==> src/rtl/mac_seq_pkg.sv <==
// rtl/mac_seq_pkg.sv - shared types and defaults for the MAC operand sequencer
package mac_seq_pkg;

  localparam int DEFAULT_DEPTH = 4;
  localparam int DEFAULT_LEN_W = 8;

  typedef enum logic [1:0] {
    IDLE  = 2'd0,
    CLEAR = 2'd1,
    RUN   = 2'd2,
    DONE  = 2'd3
  } mac_seq_state_t;

  typedef struct packed {
    logic [7:0] a;
    logic [7:0] b;
  } operand_pair_t;

endpackage

==> src/rtl/mac_seq_fifo.sv <==
// rtl/mac_seq_fifo.sv - synchronous operand-pair FIFO, no fall-through, with flush
module mac_seq_fifo
  import mac_seq_pkg::*;
#(
  parameter int DEPTH = DEFAULT_DEPTH
) (
  input  logic                         clk,
  input  logic                         rst,
  input  logic                         flush,
  input  logic                         push,
  input  operand_pair_t                din,
  input  logic                         pop,
  output operand_pair_t                dout,
  output logic                         full,
  output logic                         empty,
  output logic [$clog2(DEPTH+1)-1:0]   level
);

  localparam int PTR_W = $clog2(DEPTH);
  localparam int LVL_W = $clog2(DEPTH + 1);

  operand_pair_t mem [DEPTH];
  logic [PTR_W-1:0] wr_ptr;
  logic [PTR_W-1:0] rd_ptr;
  logic [LVL_W-1:0] count;
  logic push_ok;
  logic pop_ok;

  assign full    = (count == LVL_W'(DEPTH));
  assign empty   = (count == '0);
  assign level   = count;
  assign dout    = mem[rd_ptr];
  assign push_ok = push && !full;
  assign pop_ok  = pop && !empty;

  // Storage carries no reset; occupancy is tracked solely by the pointers and count.
  always_ff @(posedge clk) begin
    if (push_ok && !flush && !rst) begin
      mem[wr_ptr] <= din;
    end
  end

  always_ff @(posedge clk) begin
    if (rst || flush) begin
      wr_ptr <= '0;
      rd_ptr <= '0;
      count  <= '0;
    end else begin
      if (push_ok) begin
        wr_ptr <= wr_ptr + 1'b1;
      end
      if (pop_ok) begin
        rd_ptr <= rd_ptr + 1'b1;
      end
      if (push_ok && !pop_ok) begin
        count <= count + 1'b1;
      end else if (pop_ok && !push_ok) begin
        count <= count - 1'b1;
      end
    end
  end

endmodule

==> src/rtl/mac_operand_sequencer.sv <==
// rtl/mac_operand_sequencer.sv - buffers operand pairs and issues clear/accumulate/done MAC jobs
// Optional MAC_SEQ_ABORT_EN adds an abort input that cancels the job and flushes the FIFO.
module mac_operand_sequencer
  import mac_seq_pkg::*;
#(
  parameter int DEPTH = DEFAULT_DEPTH,
  parameter int LEN_W = DEFAULT_LEN_W
) (
  input  logic                         clk,
  input  logic                         rst,
`ifdef MAC_SEQ_ABORT_EN
  input  logic                         abort,
`endif
  input  logic                         in_valid,
  output logic                         in_ready,
  input  logic [7:0]                   in_a,
  input  logic [7:0]                   in_b,
  input  logic                         start,
  input  logic [LEN_W-1:0]             vec_len,
  output logic                         busy,
  output logic                         done,
  output logic                         mac_clr,
  output logic [7:0]                   mac_a,
  output logic [7:0]                   mac_b,
  output logic                         mac_acc_en,
  output logic [$clog2(DEPTH+1)-1:0]   fifo_level
);

  mac_seq_state_t state;
  mac_seq_state_t next_state;
  logic [LEN_W-1:0] remaining;
  logic [LEN_W-1:0] remaining_nxt;
  logic abort_i;
  logic push;
  logic pop;
  logic full;
  logic empty;
  logic clr_nxt;
  logic acc_nxt;
  logic done_nxt;
  logic busy_nxt;
  operand_pair_t in_pair;
  operand_pair_t head;

`ifdef MAC_SEQ_ABORT_EN
  assign abort_i = abort;
`else
  assign abort_i = 1'b0;
`endif

  assign in_ready  = !full && !rst;
  assign push      = in_valid && in_ready && !abort_i;
  assign in_pair.a = in_a;
  assign in_pair.b = in_b;

  mac_seq_fifo #(
    .DEPTH(DEPTH)
  ) u_fifo (
    .clk   (clk),
    .rst   (rst),
    .flush (abort_i),
    .push  (push),
    .din   (in_pair),
    .pop   (pop),
    .dout  (head),
    .full  (full),
    .empty (empty),
    .level (fifo_level)
  );

  // Outputs are decided from the current state and registered, so they trail the state by one cycle.
  always_comb begin
    next_state    = state;
    remaining_nxt = remaining;
    pop           = 1'b0;
    clr_nxt       = 1'b0;
    acc_nxt       = 1'b0;
    done_nxt      = 1'b0;
    busy_nxt      = (state != IDLE);
    case (state)
      IDLE: begin
        if (start) begin
          remaining_nxt = vec_len;
          next_state    = CLEAR;
        end
      end
      CLEAR: begin
        clr_nxt    = 1'b1;
        next_state = (remaining != '0) ? RUN : DONE;
      end
      RUN: begin
        if (!empty) begin
          pop           = 1'b1;
          acc_nxt       = 1'b1;
          remaining_nxt = remaining - LEN_W'(1);
          if (remaining == LEN_W'(1)) begin
            next_state = DONE;
          end
        end
      end
      DONE: begin
        done_nxt   = 1'b1;
        next_state = IDLE;
      end
      default: next_state = IDLE;
    endcase
    if (abort_i) begin
      next_state = IDLE;
      pop        = 1'b0;
      clr_nxt    = 1'b0;
      acc_nxt    = 1'b0;
      done_nxt   = 1'b0;
      busy_nxt   = 1'b0;
    end
  end

  always_ff @(posedge clk) begin
    if (rst) begin
      state      <= IDLE;
      remaining  <= '0;
      mac_clr    <= 1'b0;
      mac_acc_en <= 1'b0;
      done       <= 1'b0;
      busy       <= 1'b0;
      mac_a      <= '0;
      mac_b      <= '0;
    end else begin
      state      <= next_state;
      remaining  <= remaining_nxt;
      mac_clr    <= clr_nxt;
      mac_acc_en <= acc_nxt;
      done       <= done_nxt;
      busy       <= busy_nxt;
      if (pop) begin
        mac_a <= head.a;
        mac_b <= head.b;
      end
    end
  end

endmodule
==> config.mk <==
export PLATFORM = ihp-sg13g2
export DESIGN_NAME = mac_operand_sequencer
export DESIGN_NICKNAME = d
export VERILOG_FILES = /design/src/rtl/mac_seq_pkg.sv /design/src/rtl/mac_seq_fifo.sv /design/src/rtl/mac_operand_sequencer.sv
export SDC_FILE = /design/constraint.sdc
export NUM_CORES = 1
export LEC_CHECK = 0
export ABC_AREA = 1
export BUFFER_PORTS_ARGS = -buffer_cell sg13g2_buf_2
export CORE_MARGIN = 20
export CORE_UTILIZATION = 31
export DETAILED_ROUTE_END_ITERATION = 8
export MAX_ROUTING_LAYER = Metal4
export PLACE_DENSITY = 0.52
export SETUP_SLACK_MARGIN = 0.5
export SYNTH_ARGS = -nofsm -noshare
export SYNTH_HDL_FRONTEND = slang
export SYNTH_SLANG_ARGS = --single-unit
==> constraint.sdc <==
create_clock -name clk -period 3.15 [get_ports clk]
set_input_delay 0.1575 -clock clk [delete_from_list [all_inputs] [get_ports clk]]
set_output_delay 0.1575 -clock clk [all_outputs]
set_load 0.01 [all_outputs]
## Word level (Yosys, flattened, before mapping)

Memories as Yosys holds them, arrays and structs flattened. A register that Yosys moved wholly into a read port is not among the register bits.
Index checks and enable logic that the tools add are counted.

| cells by class | value |
|---|---|
| div/mod/pow operators | 0 |
| multiply operators | 0 |
| shift operators | 0 |
| order comparisons | 0 |
| mux-type cells | 16 |
| reduce and logical (&&, ||, !) cells | 20 |
| bitwise logic cells | 0 |
| equal/unequal tests | 8 |
| add/sub/neg operators | 5 |

Operators by type and width:

| kind | count |
|---|---|
| 2-to-1 mux 8 bit | 2 |
| case mux 8 bit (2 select lines) | 1 |
| == test 8 x 1 -> 1 bit, second input constant | 1 |
| case mux 2 bit (4 select lines) | 1 |
| nonzero test 8 bit | 1 |
| subtractor 8 x 1 -> 8 bit, second input constant | 1 |
| logical AND 1 bit | 7 |
| 2-to-1 mux 1 bit | 7 |
| 2-to-1 mux 2 bit | 3 |
| 2-to-1 mux 3 bit | 2 |
| inequality test 2 bit, second input constant | 3 |
| AND reduction 3 bit | 2 |
| nonzero test 2 bit | 3 |
| logical NOT 1 bit | 5 |
| adder 2 x 1 -> 2 bit, second input constant | 2 |
| == test 2 bit, second input constant | 2 |
| adder 3 x 1 -> 3 bit, second input constant | 1 |
| == test 3 bit, second input constant | 1 |
| logical NOT 3 bit | 1 |
| subtractor 3 x 1 -> 3 bit, second input constant | 1 |
| == test 2 x 1 -> 1 bit, second input constant | 1 |
| logical NOT 2 bit | 1 |

| word-level totals | value |
|---|---|
| bits of input ports | 28 |
| RAM bits | 64 |
| flip-flop bits (word level) | 21 |
| bits in latches | 0 |
| output and inout port bits | 24 |
| word-level logic and storage cells | 59 |
| memories kept | 1 |
| ROM bits | 0 |

Memories:

| memory | words | bits a word | rd ports | clocked after memory_dff | wr ports | RTL line | source |
|---|---|---|---|---|---|---|---|
| u_fifo.mem | 4 | 16 | 1 | 1 | 1 | mac_seq_fifo.sv:22 | `operand_pair_t mem [DEPTH];` |

## Longest topological paths before layout

Gate-level depths: netlist of run 1.

| depth | value |
|---|---|
| depth in word-level cells | 9 |
| gate-level depth with buffers | 10 |
| depth with buffers taken out | 9 |

## By module

Synthesis of run 1 repeated with hierarchy kept, for this count alone.

| unflattened totals | value |
|---|---|
| cell total of the unflattened synthesis | 553 |
| area, all modules | 9055.1 um^2 |

By module, submodules not included:

| module | sequential area each (um^2) | times used | cells each | area an instance (um^2) |
|---|---|---|---|---|
| mac_seq_fifo | 3576.2 | 1 | 373 | 6164.7 |
| mac_operand_sequencer | 1469.7 | 1 | 180 | 2890.3 |

## Worst setup path after synthesis of run 1

Ideal clock, no wire load.

| path | value |
|---|---|
| kind | reg-to-reg |
| from | register state[1] |
| to | register u_fifo.count[0], in the netlist u_fifo.level[0] |
| clock period less this slack | 1071 ps |
| library setup time | 120 ps |
| arrival time | 951 ps |
| required time | 3030 ps |
| path buffers | 1 |
| stages on the path, launching flop included | 10 |
| path slack | 2079 ps |
| cells stage by stage | dfrbpq_1 > inv_8 > nor2_2 > inv_8 > nor2_2 > buf_8 > nand2_2 > nor2b_2 > xnor2_1 > nor2_2 |

| on the way | value |
|---|---|
| cells in the longest elaborated chain, start to end | 6 |
| elaborated cells between the ends (all ways) | 8 |
| those cells by class | eq/ne (1); mux (2); reduce/logical (5) |

RTL lines:

| item | RTL line | source |
|---|---|---|
| from (decl) | mac_operand_sequencer.sv:29 | `mac_seq_state_t state;` |
| from (signal assigned) | mac_operand_sequencer.sv:128 | `state <= next_state;` |
| == test 2 bit (*) | mac_operand_sequencer.sv:80 | `case (state)` |
| 2-to-1 mux 1 bit (*) | mac_operand_sequencer.sv:80 |  |
| logical AND 1 bit (*) | mac_seq_fifo.sv:34 | `assign pop_ok = pop && !empty;` |
| logical NOT 1 bit | mac_seq_fifo.sv:55 | `if (push_ok && !pop_ok) begin` |
| logical AND 1 bit | mac_seq_fifo.sv:55 |  |
| 2-to-1 mux 3 bit / nonzero test 2 bit (equally long branches) | - |  |
| to (signal assigned) | mac_seq_fifo.sv:56 | `count <= count + 1'b1;` |
| to (signal assigned) | mac_seq_fifo.sv:58 | `count <= count - 1'b1;` |
| to (decl) | mac_seq_fifo.sv:25 | `logic [LVL_W-1:0] count;` |

Mark *: on every way between the ends. The rest lies on a longest branch, timed or not.
A chain may end at the register's enable or synchronous reset.

## Worst setup path in the final report of run 1

| path | value |
|---|---|
| from | register state[1] |
| to | register mac_b[0] (read register of u_fifo.mem) |

| on the way | value |
|---|---|
| cells in the longest elaborated chain, start to end | 2 |

RTL lines:

| item | RTL line | source |
|---|---|---|
| == test 2 bit | mac_operand_sequencer.sv:80 |  |
| 2-to-1 mux 1 bit | mac_operand_sequencer.sv:80 |  |
| to (decl) | mac_operand_sequencer.sv:24 | `output logic [7:0] mac_b,` |

Every way passes these cells.

==> results of run 1 <==
critical path, cell delays in order (launching register included):
cell and delay (ns):
dfrbpq_1 0.26, inv_8 0.05, nor2_2 0.19, inv_8 0.05, nor2_2 0.12, buf_1 0.19, buf_1 0.19, buf_1 0.19
buf_1 0.19, o21ai_1 0.09, a21oi_1 0.07
metrics by stage:
step,instances,utilization
CTS,709,0.3921
finish,709,0.3921
detailed placement,680,0.3617
floorplan,617,-
global placement,680,0.3617
global route,709,0.3921
routing by layer:
layer	track usage	vias up	share of wire
Metal5	-	-	0
Metal4	0	0	0.0056
Metal3	0.08561	24	0.47
Metal2	0.1214	1642	0.52
Metal1	-	2072	-
kinds of logic (layout without fill, tap and decap cells):
group / Yosys count / after routing / synth area share
simple gates: 159 / 159 / 0.1499
xor+xnor: 1 / 1 / 0.001673
buf+inv: 81 / 173 / 0.07632
other cells: 1 / 101 / 0.0008364
compound gates: 159 / 159 / 0.1697
flops: 101 / 101 / 0.5702
mux: 15 / 15 / 0.03136
sequential cells by signal, summed over array words and instances (netlist names), 2 cells and up:
register       flops
u_fifo.level       3
mac_b              8
u_fifo.wr_ptr      2
mac_a              8
u_fifo.rd_ptr      2
u_fifo.mem        64
state              2
remaining          8
layout make-up:
type | instances | share of cell area
clock buffers | 17 | 0.07039
multi-input cells | 334 | 0.2875
flip-flops and latches | 101 | 0.4648
clock inverters | 11 | 0.005625
inverters | 52 | 0.02983
tie cells | 101 | 0.06886
repair buffers | 93 | 0.07295
worst paths after layout:
path | start | end | slack (ns) | depth (start not counted)
max reg2reg | state[1] | mac_b[0] | 1.43 | 10
max | state[1] | mac_b[0] | 1.43 | 10
min reg2reg | u_fifo.mem[3][11] | u_fifo.mem[3][11] | 0.28 | 2
min | in_valid | u_fifo.wr_ptr[0] | 0.06 | 3
placed cells by master, fill, tap and decap left out:
cell           count
nor2b_1            1
nand2_1           80
or2_1              1
o21ai_1           92
nand2_2            7
a21oi_1           50
xnor2_1            1
nand3_1            9
dlygate4sd3_1      1
nand4_1            1
dfrbpq_1         101
buf_8              1
nand2b_1          17
nor2_1            23
inv_4              1
inv_1             58
nor3_1             9
inv_2              2
tiehi            101
buf_1             41
buf_16            16
mux2_1            15
nor3_2             1
inv_8              2
a22oi_1           17
nor2b_2            3
buf_2             51
nor2_2             7
where the power goes:
group	internal (mW)	switching (mW)
combinational	0.261	0.378
sequential	2.11	0.111
clock	0.772	0.382
==> impl_metrics.tcl, run 1 <==
set metrics [dict create \
    outcome "complete, but fails checks" \
    violations "fanout limit" \
    grt_pass1_wl_mm 24.97 \
    fin_nets 728 \
    clk_latency_ns 0.31 \
    grt-ovfl-total 0 \
    ir_drop_mv 3.062 \
    synth_cell_types 27 \
    ys_ff_latch 101 \
    arrival_ns 1.90 \
    cts.htree.levels 4 \
    track_usage 0.07047 \
    worst_slack_ns 1.430 \
    synth_most_common_cell "dfrbpq_1" \
    dr.pass1.iters 4 \
    cts_resized 0 \
    start_kind "flop" \
    root_buffer "buf_8" \
    initial_core_util 0.3196 \
    syn2layout_area_growth_pct 22.66 \
    slew_violations 0 \
    synthCells 517 \
    fp.dieArea_sq_um 42980 \
    drt-initial-drc-count 132 \
    wl_metal3_mm 7.285 \
    ys.flop_type "dfrbpq_1" \
    place_ws_ns 1.465 \
    cts_sinks 101 \
    postCtsHoldBufs 1 \
    die_h_um 207.3 \
    synth-seq-area-share 0.5702 \
    setup_viol 0 \
    cp_max_fo 8 \
    finalCritPeriodShare 0.5459 \
    tightestPinTransition_ns 0.2607 \
    grt_pass1_vias 4122 \
    finClkSkew_ns 0.02497 \
    numCtsBuffers 17 \
    finalHoldViolations 0 \
    clk_pin_slew_ns 0.03 \
    avgSynthCellArea_sq_um 16.79 \
    clockBufferDepth 2 \
    grt_antenna_before_repair 0 \
    end_kind "flop" \
    io_buffers 51 \
    synth_area_sq_um 8678 \
    power_mw 4.013 \
    drc_errors 0 \
    synth_area_leader_cell "dfrbpq_1" \
    crit_type "reg2reg" \
    drv_fanout 1 \
    metal2_length_mm 7.983 \
    die_x_um 207.3 \
    rsz0062_at_grt "no" \
    max_cap_violations 0 \
    num_io_pins 52 \
    vias 3738 \
    core_area_sq_um 27150 \
    holdWs_ns 0.06348 \
    routed_via_density 5.272 \
    power_leakage_nw 1078 \
    postRouteAntennaNets 0 \
    wl_metal4_um 86 \
    area.sequential_sq_um 4948 \
    dpl-instance-area_sq_um 9820 \
    post-cts-setup-buffers 0 \
    fin_tns_setup_ns 0 \
    place_hpwl_mm 11.96 \
    yosysTopAreaCellShare 0.5702 \
    period_minus_slack_ns 1.720 \
    yosys_warnings 1 \
    fillerInstances 1726 \
    drt-wirelength-per-cell_um 21.66 \
    crit_required_ns 3.33 \
    synth_common_cells "101 x dfrbpq_1, 92 x o21ai_1, 80 x nand2_1, 50 x a21oi_1, 47 x inv_1" \
    min_path_type "in2reg" \
    n_antenna_cell 0 \
    drive_above_1_share 0.1283 \
    power.density_nw_per_um2 377.0 \
    tritoncts "built" \
    stdcell_area_sq_um 10650 \
    synth_area_leaders "dfrbpq_1 57%, o21ai_1 9.6%, nand2_1 6.7%" \
    slew_headroom 0.8960 \
    grt_start_max_net_pins 17 \
    nWellTaps 0 \
    multi_input_area_sq_um 3061 \
    fmax_ghz 0.5815 \
    wl_mm 15.36 \
    placementRows 43 \
    gp_congestion 0.5922 \
]
Power figures use the tool's default switching activity.
==> run 2, diff against run 1 <==
==> constraint.sdc (replaced) <==
create_clock -name clk -period 1.8 [get_ports clk]
set_input_delay 0.09 -clock clk [delete_from_list [all_inputs] [get_ports clk]]
set_output_delay 0.09 -clock clk [all_outputs]
set_load 0.01 [all_outputs]
==> run 2 against run 1 <==
  * The run still ends with fanout limit unresolved
  * First-iteration DRC count decreased by 16%
  * Critical path depth down 1
  * Final cell count rose by 2.0%
  * Global-route usage is essentially flat
  * Critical endpoint is now u_fifo.mem[3][1]
  * Largest cell class unchanged
==> impl_metrics.tcl, run 2 (same netlist as run 1, synthesis figures left out) <==
set metrics [dict create \
    cts.htree.levels 4 \
    fp.dieArea_sq_um 42980 \
    finalHoldViolations 0 \
    initial_core_util 0.3196 \
    drv_fanout 1 \
    power.density_nw_per_um2 653.5 \
    wl_metal4_um 241 \
    fmax_ghz 0.8024 \
    die_x_um 207.3 \
    grt-ovfl-total 0 \
    top_register "u_fifo.mem" \
    cts_sinks 101 \
    final_common_cell "tiehi" \
    slew_headroom 0.9019 \
    clk_pin_slew_ns 0.03 \
    tritoncts "built" \
    syn2layout_area_growth_pct 24.71 \
    drt-initial-drc-count 111 \
    drt-wirelength-per-cell_um 21.87 \
    finClkSkew_ns 0.004914 \
    end_kind "flop" \
    io_buffers 51 \
    num_io_pins 52 \
    n_antenna_cell 0 \
    violations "fanout limit" \
    root_buffer "buf_8" \
    area.sequential_sq_um 4953 \
    wl_mm 15.81 \
    rsz0062_at_grt "no" \
    tightestPinTransition_ns 0.2461 \
    place_hpwl_mm 12.14 \
    min_path_type "in2reg" \
    crit_slowest_cell "dlygate4sd3_1" \
    max_cap_violations 0 \
    period_minus_slack_ns 1.246 \
    multi_input_area_sq_um 3068 \
    start_kind "input port" \
    grt_pass1_wl_mm 24.93 \
    nWellTaps 0 \
    crit_type "in2reg" \
    crit_chain "dlygate4sd3_1 > buf_2 > inv_2 > nand3_1 > buf_4 > nor2b_2 > nand2_2 > buf_1 > o21ai_1" \
    drive_above_1_share 0.1535 \
    die_h_um 207.3 \
    clk_latency_ns 0.30 \
    slew_violations 0 \
    core_area_sq_um 27150 \
    drc_errors 0 \
    grt_pass1_vias 3997 \
    finalCritPeriodShare 0.6924 \
    outcome "complete, but fails checks" \
    grt_start_max_net_pins 17 \
    dr.pass1.iters 4 \
    grt_antenna_before_repair 0 \
    crit_required_ns 1.97 \
    setup_viol 0 \
    routed_via_density 5.281 \
    fillerInstances 1755 \
    track_usage 0.07079 \
    numCtsBuffers 17 \
    fin_tns_setup_ns 0 \
    metal2_length_mm 8.225 \
    fin_nets 742 \
    arrival_ns 1.42 \
    vias 3818 \
    clockBufferDepth 2 \
    final_util 0.3986 \
    gp_congestion 0.5913 \
    cpPeakStageDelay_ns 0.36 \
    cp_max_fo 8 \
    largest_reg_flops 64 \
    wl_metal3_mm 7.348 \
    placementRows 43 \
    postRouteAntennaNets 0 \
    mostFrequentLayoutCells "101 x tiehi, 98 x dfrbpq_1, 92 x o21ai_1, 80 x nand2_1, 64 x buf_2" \
    power_leakage_nw 1063 \
    ir_drop_mv 6.761 \
]
==> run 2: metrics by stage <==
step                      setup slack [ns]  hold slack, ns  power (mW)  instances  cell area [sq um]
after floorplan                     0.7286          0.2128       4.701        617               9404
after global placement              0.4183          0.2461       5.036        678               9807
after detailed placement            0.4007          0.2503       5.055        678               9807
after CTS                           0.5072       0.0005961       7.117        711              10680
after global routing                0.4925        0.007240       7.396        723              10820
final                               0.5537         0.01849       7.073        723              10820
==> run 2: timing repair <==
item                                   CTS  global route
setup endpoints to repair               63            69
endpoints found under the hold margin    4             0
pin swaps                                1             3
setup buffers                            2            12
hold buffers                             3             0
resized for setup                        1            17
==> run 2: metal layers <==
metal | vias up | share of wire | global-route usage
Metal5 | - | 0 | -
Metal4 | 0 | 0.015 | 0
Metal2 | 1673 | 0.52 | 0.1226
Metal1 | 2106 | - | -
Metal3 | 39 | 0.46 | 0.08553
==> run 2: report_power, final <==
| group | total, mW | internal (mW) | switching [mW] |
|---|---|---|---|
| clock network | 2.02 | 1.35 | 0.670 |
| registers | 3.89 | 3.70 | 0.194 |
| logic | 1.16 | 0.479 | 0.683 |
| total | 7.07 | 5.52 | 1.55 |
==> run 2: cell type report <==
class	instances	share of cell area
clock inverter	11	0.005532
timing repair buffer	107	0.08701
inverter	52	0.02934
tie	101	0.06773
sequential	101	0.4577
multi-input combinational	334	0.2835
clock buffer	17	0.06924
==> run 2: path summary, 6_finish.rpt <==
| kind | from | end | slack, ns | depth (start not counted) |
|---|---|---|---|---|
| max reg2reg | u_fifo.level[0] | u_fifo.mem[3][1] | 0.62 | 8 |
| max | rst | u_fifo.mem[3][1] | 0.55 | 9 |
| min reg2reg | u_fifo.mem[3][7] | u_fifo.mem[3][7] | 0.29 | 2 |
| min | in_valid | u_fifo.wr_ptr[0] | 0.02 | 3 |
==> run 2: critical path: cells and delay by family <==
kind,cells,cell delay [ns]
AO/OA/AOI/OAI,1,0.10
buffers and inverters,5,0.85
AND/OR/NAND/NOR,3,0.37
==> run 3, diff against run 2 <==
--- a/config.mk
+++ b/config.mk
@@ -5,13 +5,13 @@
 export SDC_FILE = /design/constraint.sdc
 export NUM_CORES = 1
 export LEC_CHECK = 0
-export ABC_AREA = 1
+export ABC_AREA = 0
 export BUFFER_PORTS_ARGS = -buffer_cell sg13g2_buf_2
 export CORE_MARGIN = 20
 export CORE_UTILIZATION = 31
 export DETAILED_ROUTE_END_ITERATION = 8
 export MAX_ROUTING_LAYER = Metal4
-export PLACE_DENSITY = 0.52
+export PLACE_DENSITY = 0.54
 export SETUP_SLACK_MARGIN = 0.5
 export SYNTH_ARGS = -nofsm -noshare
 export SYNTH_HDL_FRONTEND = slang
==> constraint.sdc (replaced) <==
create_clock -name clk -period 1.1 [get_ports clk]
set_input_delay 0.055 -clock clk [delete_from_list [all_inputs] [get_ports clk]]
set_output_delay 0.055 -clock clk [all_outputs]
set_load 0.01 [all_outputs]
==> run 3 against run 2 <==
  * The run still ends with fanout limit unresolved
  * Largest power group unchanged
  * Non-clock buffer count increased by 75
  * Critical path type is now reg2reg
  * Clock power rose by 69%
  * Sequential share of layout area shrank 7.0 points
  * Die area grew 1.4%
  * Global-route usage up 0.26 points
  * Utilization grew 7.1 points
  * Highest routed layer unchanged
  * Synthesized cell count shrank 27%
  * Via count down 8.6%
  * Final cell count decreased by 9.0%
  * Power is 54% higher
  * Synthesized area rose by 1.7%
  * Critical endpoint is now remaining[7]
==> impl_metrics.tcl, run 3 <==
set metrics [dict create \
    synthCells 376 \
    synth_cell_types 37 \
    grt_pass1_wl_mm 25.54 \
    clk_pin_slew_ns 0.03 \
    cp_num_buf_inv 0 \
    crit_family "simple AND/OR/NAND/NOR gates" \
    dp_cells 549 \
    yosys_warnings 1 \
    instances_no_fill 658 \
    drv_fanout 1 \
    place_hpwl_mm 11.84 \
    n_antenna_cell 0 \
    track_usage 0.07341 \
    slew_violations 0 \
    final_util 0.4694 \
    fmax_ghz 0.9583 \
    grt-ovfl-total 0 \
    hp-start "vec_len[7]" \
    grt_pass1_vias 3705 \
    rsz0062_at_grt "yes" \
    r2r-start "remaining[5]" \
    syn2layout_area_growth_pct 45.60 \
    swShare 0.1786 \
    die_h_um 208.8 \
    fp.dieArea_sq_um 43580 \
    violations "fanout limit" \
    min_path_type "in2reg" \
    tritoncts "built" \
    power.density_nw_per_um2 848.9 \
    period_minus_slack_ns 1.043 \
    max_cap_violations 0 \
    wl_mm 17.00 \
    finClkSkew_ns 0.005346 \
    cts_sinks 101 \
    p_switching_mw 1.949 \
    synth_area_leaders "dfrbpq_1 56%, mux2_1 12%, mux4_1 6.9%" \
    top_register "u_fifo.mem" \
    holdWs_ns 0.03671 \
    mostFrequentLayoutCells "101 x tiehi, 84 x dfrbpq_1, 59 x buf_1, 58 x mux2_1, 54 x buf_2" \
    cts.htree.levels 4 \
    initial_core_util 0.3224 \
    finalHoldViolations 0 \
    clock_power_share 0.312 \
    dpl-instance-area_sq_um 10010 \
    finalCritPeriodShare 0.9486 \
    final_common_cell "tiehi" \
    seqPwrFrac 0.547 \
    die_x_um 208.8 \
    clockBufferDepth 2 \
    cpPeakStageDelay_ns 0.27 \
    synth_common_cells "101 x dfrbpq_1, 58 x mux2_1, 38 x nand2_1, 28 x a21oi_1, 16 x mux4_1" \
    tightestPinTransition_ns 0.2260 \
    grt_start_max_net_pins 17 \
    vias 3488 \
    setup_viol 0 \
    io_buffers 51 \
    ys.flop_type "dfrbpq_1" \
    power_leakage_nw 1026 \
    p_int_mw 8.963 \
    crit_slowest_cell "or4_1" \
    grt_antenna_before_repair 0 \
    postRouteAntennaNets 0 \
    p_comb_frac 0.141 \
    routed_via_density 5.301 \
    nWellTaps 0 \
    arrival_ns 1.20 \
    crit_required_ns 1.26 \
    avgSynthCellArea_sq_um 23.48 \
    ys_ff_latch 101 \
    gp_congestion 0.5949 \
    synth_area_sq_um 8829 \
    fin_nets 673 \
    stdcell_area_sq_um 12860 \
    clk_latency_ns 0.30 \
    dr.pass1.iters 4 \
    synth_area_leader_cell "dfrbpq_1" \
    cp-startpoint "remaining[5]" \
    ir_drop_mv 14.13 \
    root_buffer "buf_8" \
    num_io_pins 52 \
    drt-initial-drc-count 118 \
    slew_headroom 0.9099 \
    core_area_sq_um 27380 \
    drive_above_1_share 0.3328 \
    drt-wirelength-per-cell_um 25.83 \
    cp_max_fo 4 \
    yosysTopAreaCellShare 0.5604 \
    end_kind "flop" \
    synth_most_common_cell "dfrbpq_1" \
    power_mw 10.91 \
    largest_reg_flops 64 \
    placementRows 43 \
    synth-seq-area-share 0.5604 \
    drc_errors 0 \
    start_kind "flop" \
    outcome "complete, but fails checks" \
    crit_chain "or4_1 > nor4_2 > o21ai_1 > a221oi_1" \
    crit_type "reg2reg" \
    numCtsBuffers 17 \
]
run 3: cell count changes in the layout (fill, tap and decap cells not counted), sizes merged, moves of 15 or more:
cell,delta
a21oi,-20
nor2,-15
mux2,+50
o21ai,-79
inv,-44
buf,+62
dlygate4sd3,+17
a22oi,-17
nand2,-49
mux4,+16
run 3: layout make-up:
cell class	instances	area [sq um]
clock buffers	21	778.4
clock inverters	11	59.88
fillers	1535	14530
inverters	8	50.80
multi-input cells	234	3533
flip-flops and latches	101	4979
tie cells	101	733.0
repair buffers	182	2722
run 3: routing by layer:
layer   global-route usage  wire (um)  part of all wire  vias up
Metal1                   -          -                 -     1878
Metal2              0.1313       9364              0.55     1570
Metal3             0.08553       7484              0.44       40
Metal4                   0        146            0.0086        0
Metal5                   -          0                 0        -
run 3: power by group through the flow:
stage	sequential, mW	combinational [mW]	clock (mW)
floorplan	5.93	0.926	0
global placement	5.99	1.03	0
detailed placement	6.01	1.05	0
CTS	5.97	1.33	3.48
global route	6.02	1.66	3.61
finish	5.97	1.54	3.41
run 3: path summary, 6_finish.rpt:
check                endpoint  slack, ns  depth (start not counted)
max              remaining[7]       0.06                          4
min reg2reg  u_fifo.mem[3][5]       0.31                          1
max reg2reg      remaining[7]       0.06                          4
min              remaining[7]       0.04                          4
run 3: metrics by stage:
stage | setup TNS (ns) | setup WS, ns
floorplan | 0 | 0.09514
global placement | 0 | 0.03315
detailed placement | 0 | 0.02638
CTS | 0 | 0.09255
global route | -0.01182 | -0.01182
finish | 0 | 0.05651
run 3: cell families (layout without fill, tap and decap cells):
kind of cell / after synthesis / count (layout) / synth area share
multiplexers: 81 / 81 / 0.2041
AND/OR/NAND/NOR: 94 / 94 / 0.09556
XOR/XNOR: 4 / 4 / 0.006576
AO/OA/AOI/OAI: 55 / 55 / 0.06371
flip-flops: 101 / 101 / 0.5604
buffers and inverters: 40 / 222 / 0.06885
other: 1 / 101 / 0.0008220
run 3: tightest hold or removal path, delay by kind of cell:
kind | cells | cell delay (ns)
AND/OR/NAND/NOR | 1 | 0.05
AO/OA/AOI/OAI | 2 | 0.13
buffers and inverters | 1 | 0.06
run 3: repair_timing:
item                                    CTS  global route
resized for setup                        95            69
pin swaps                                15            24
hold endpoints to repair                 66             1
hold buffers                             19             1
endpoints found under the setup margin  125           125
setup buffers                            40            17
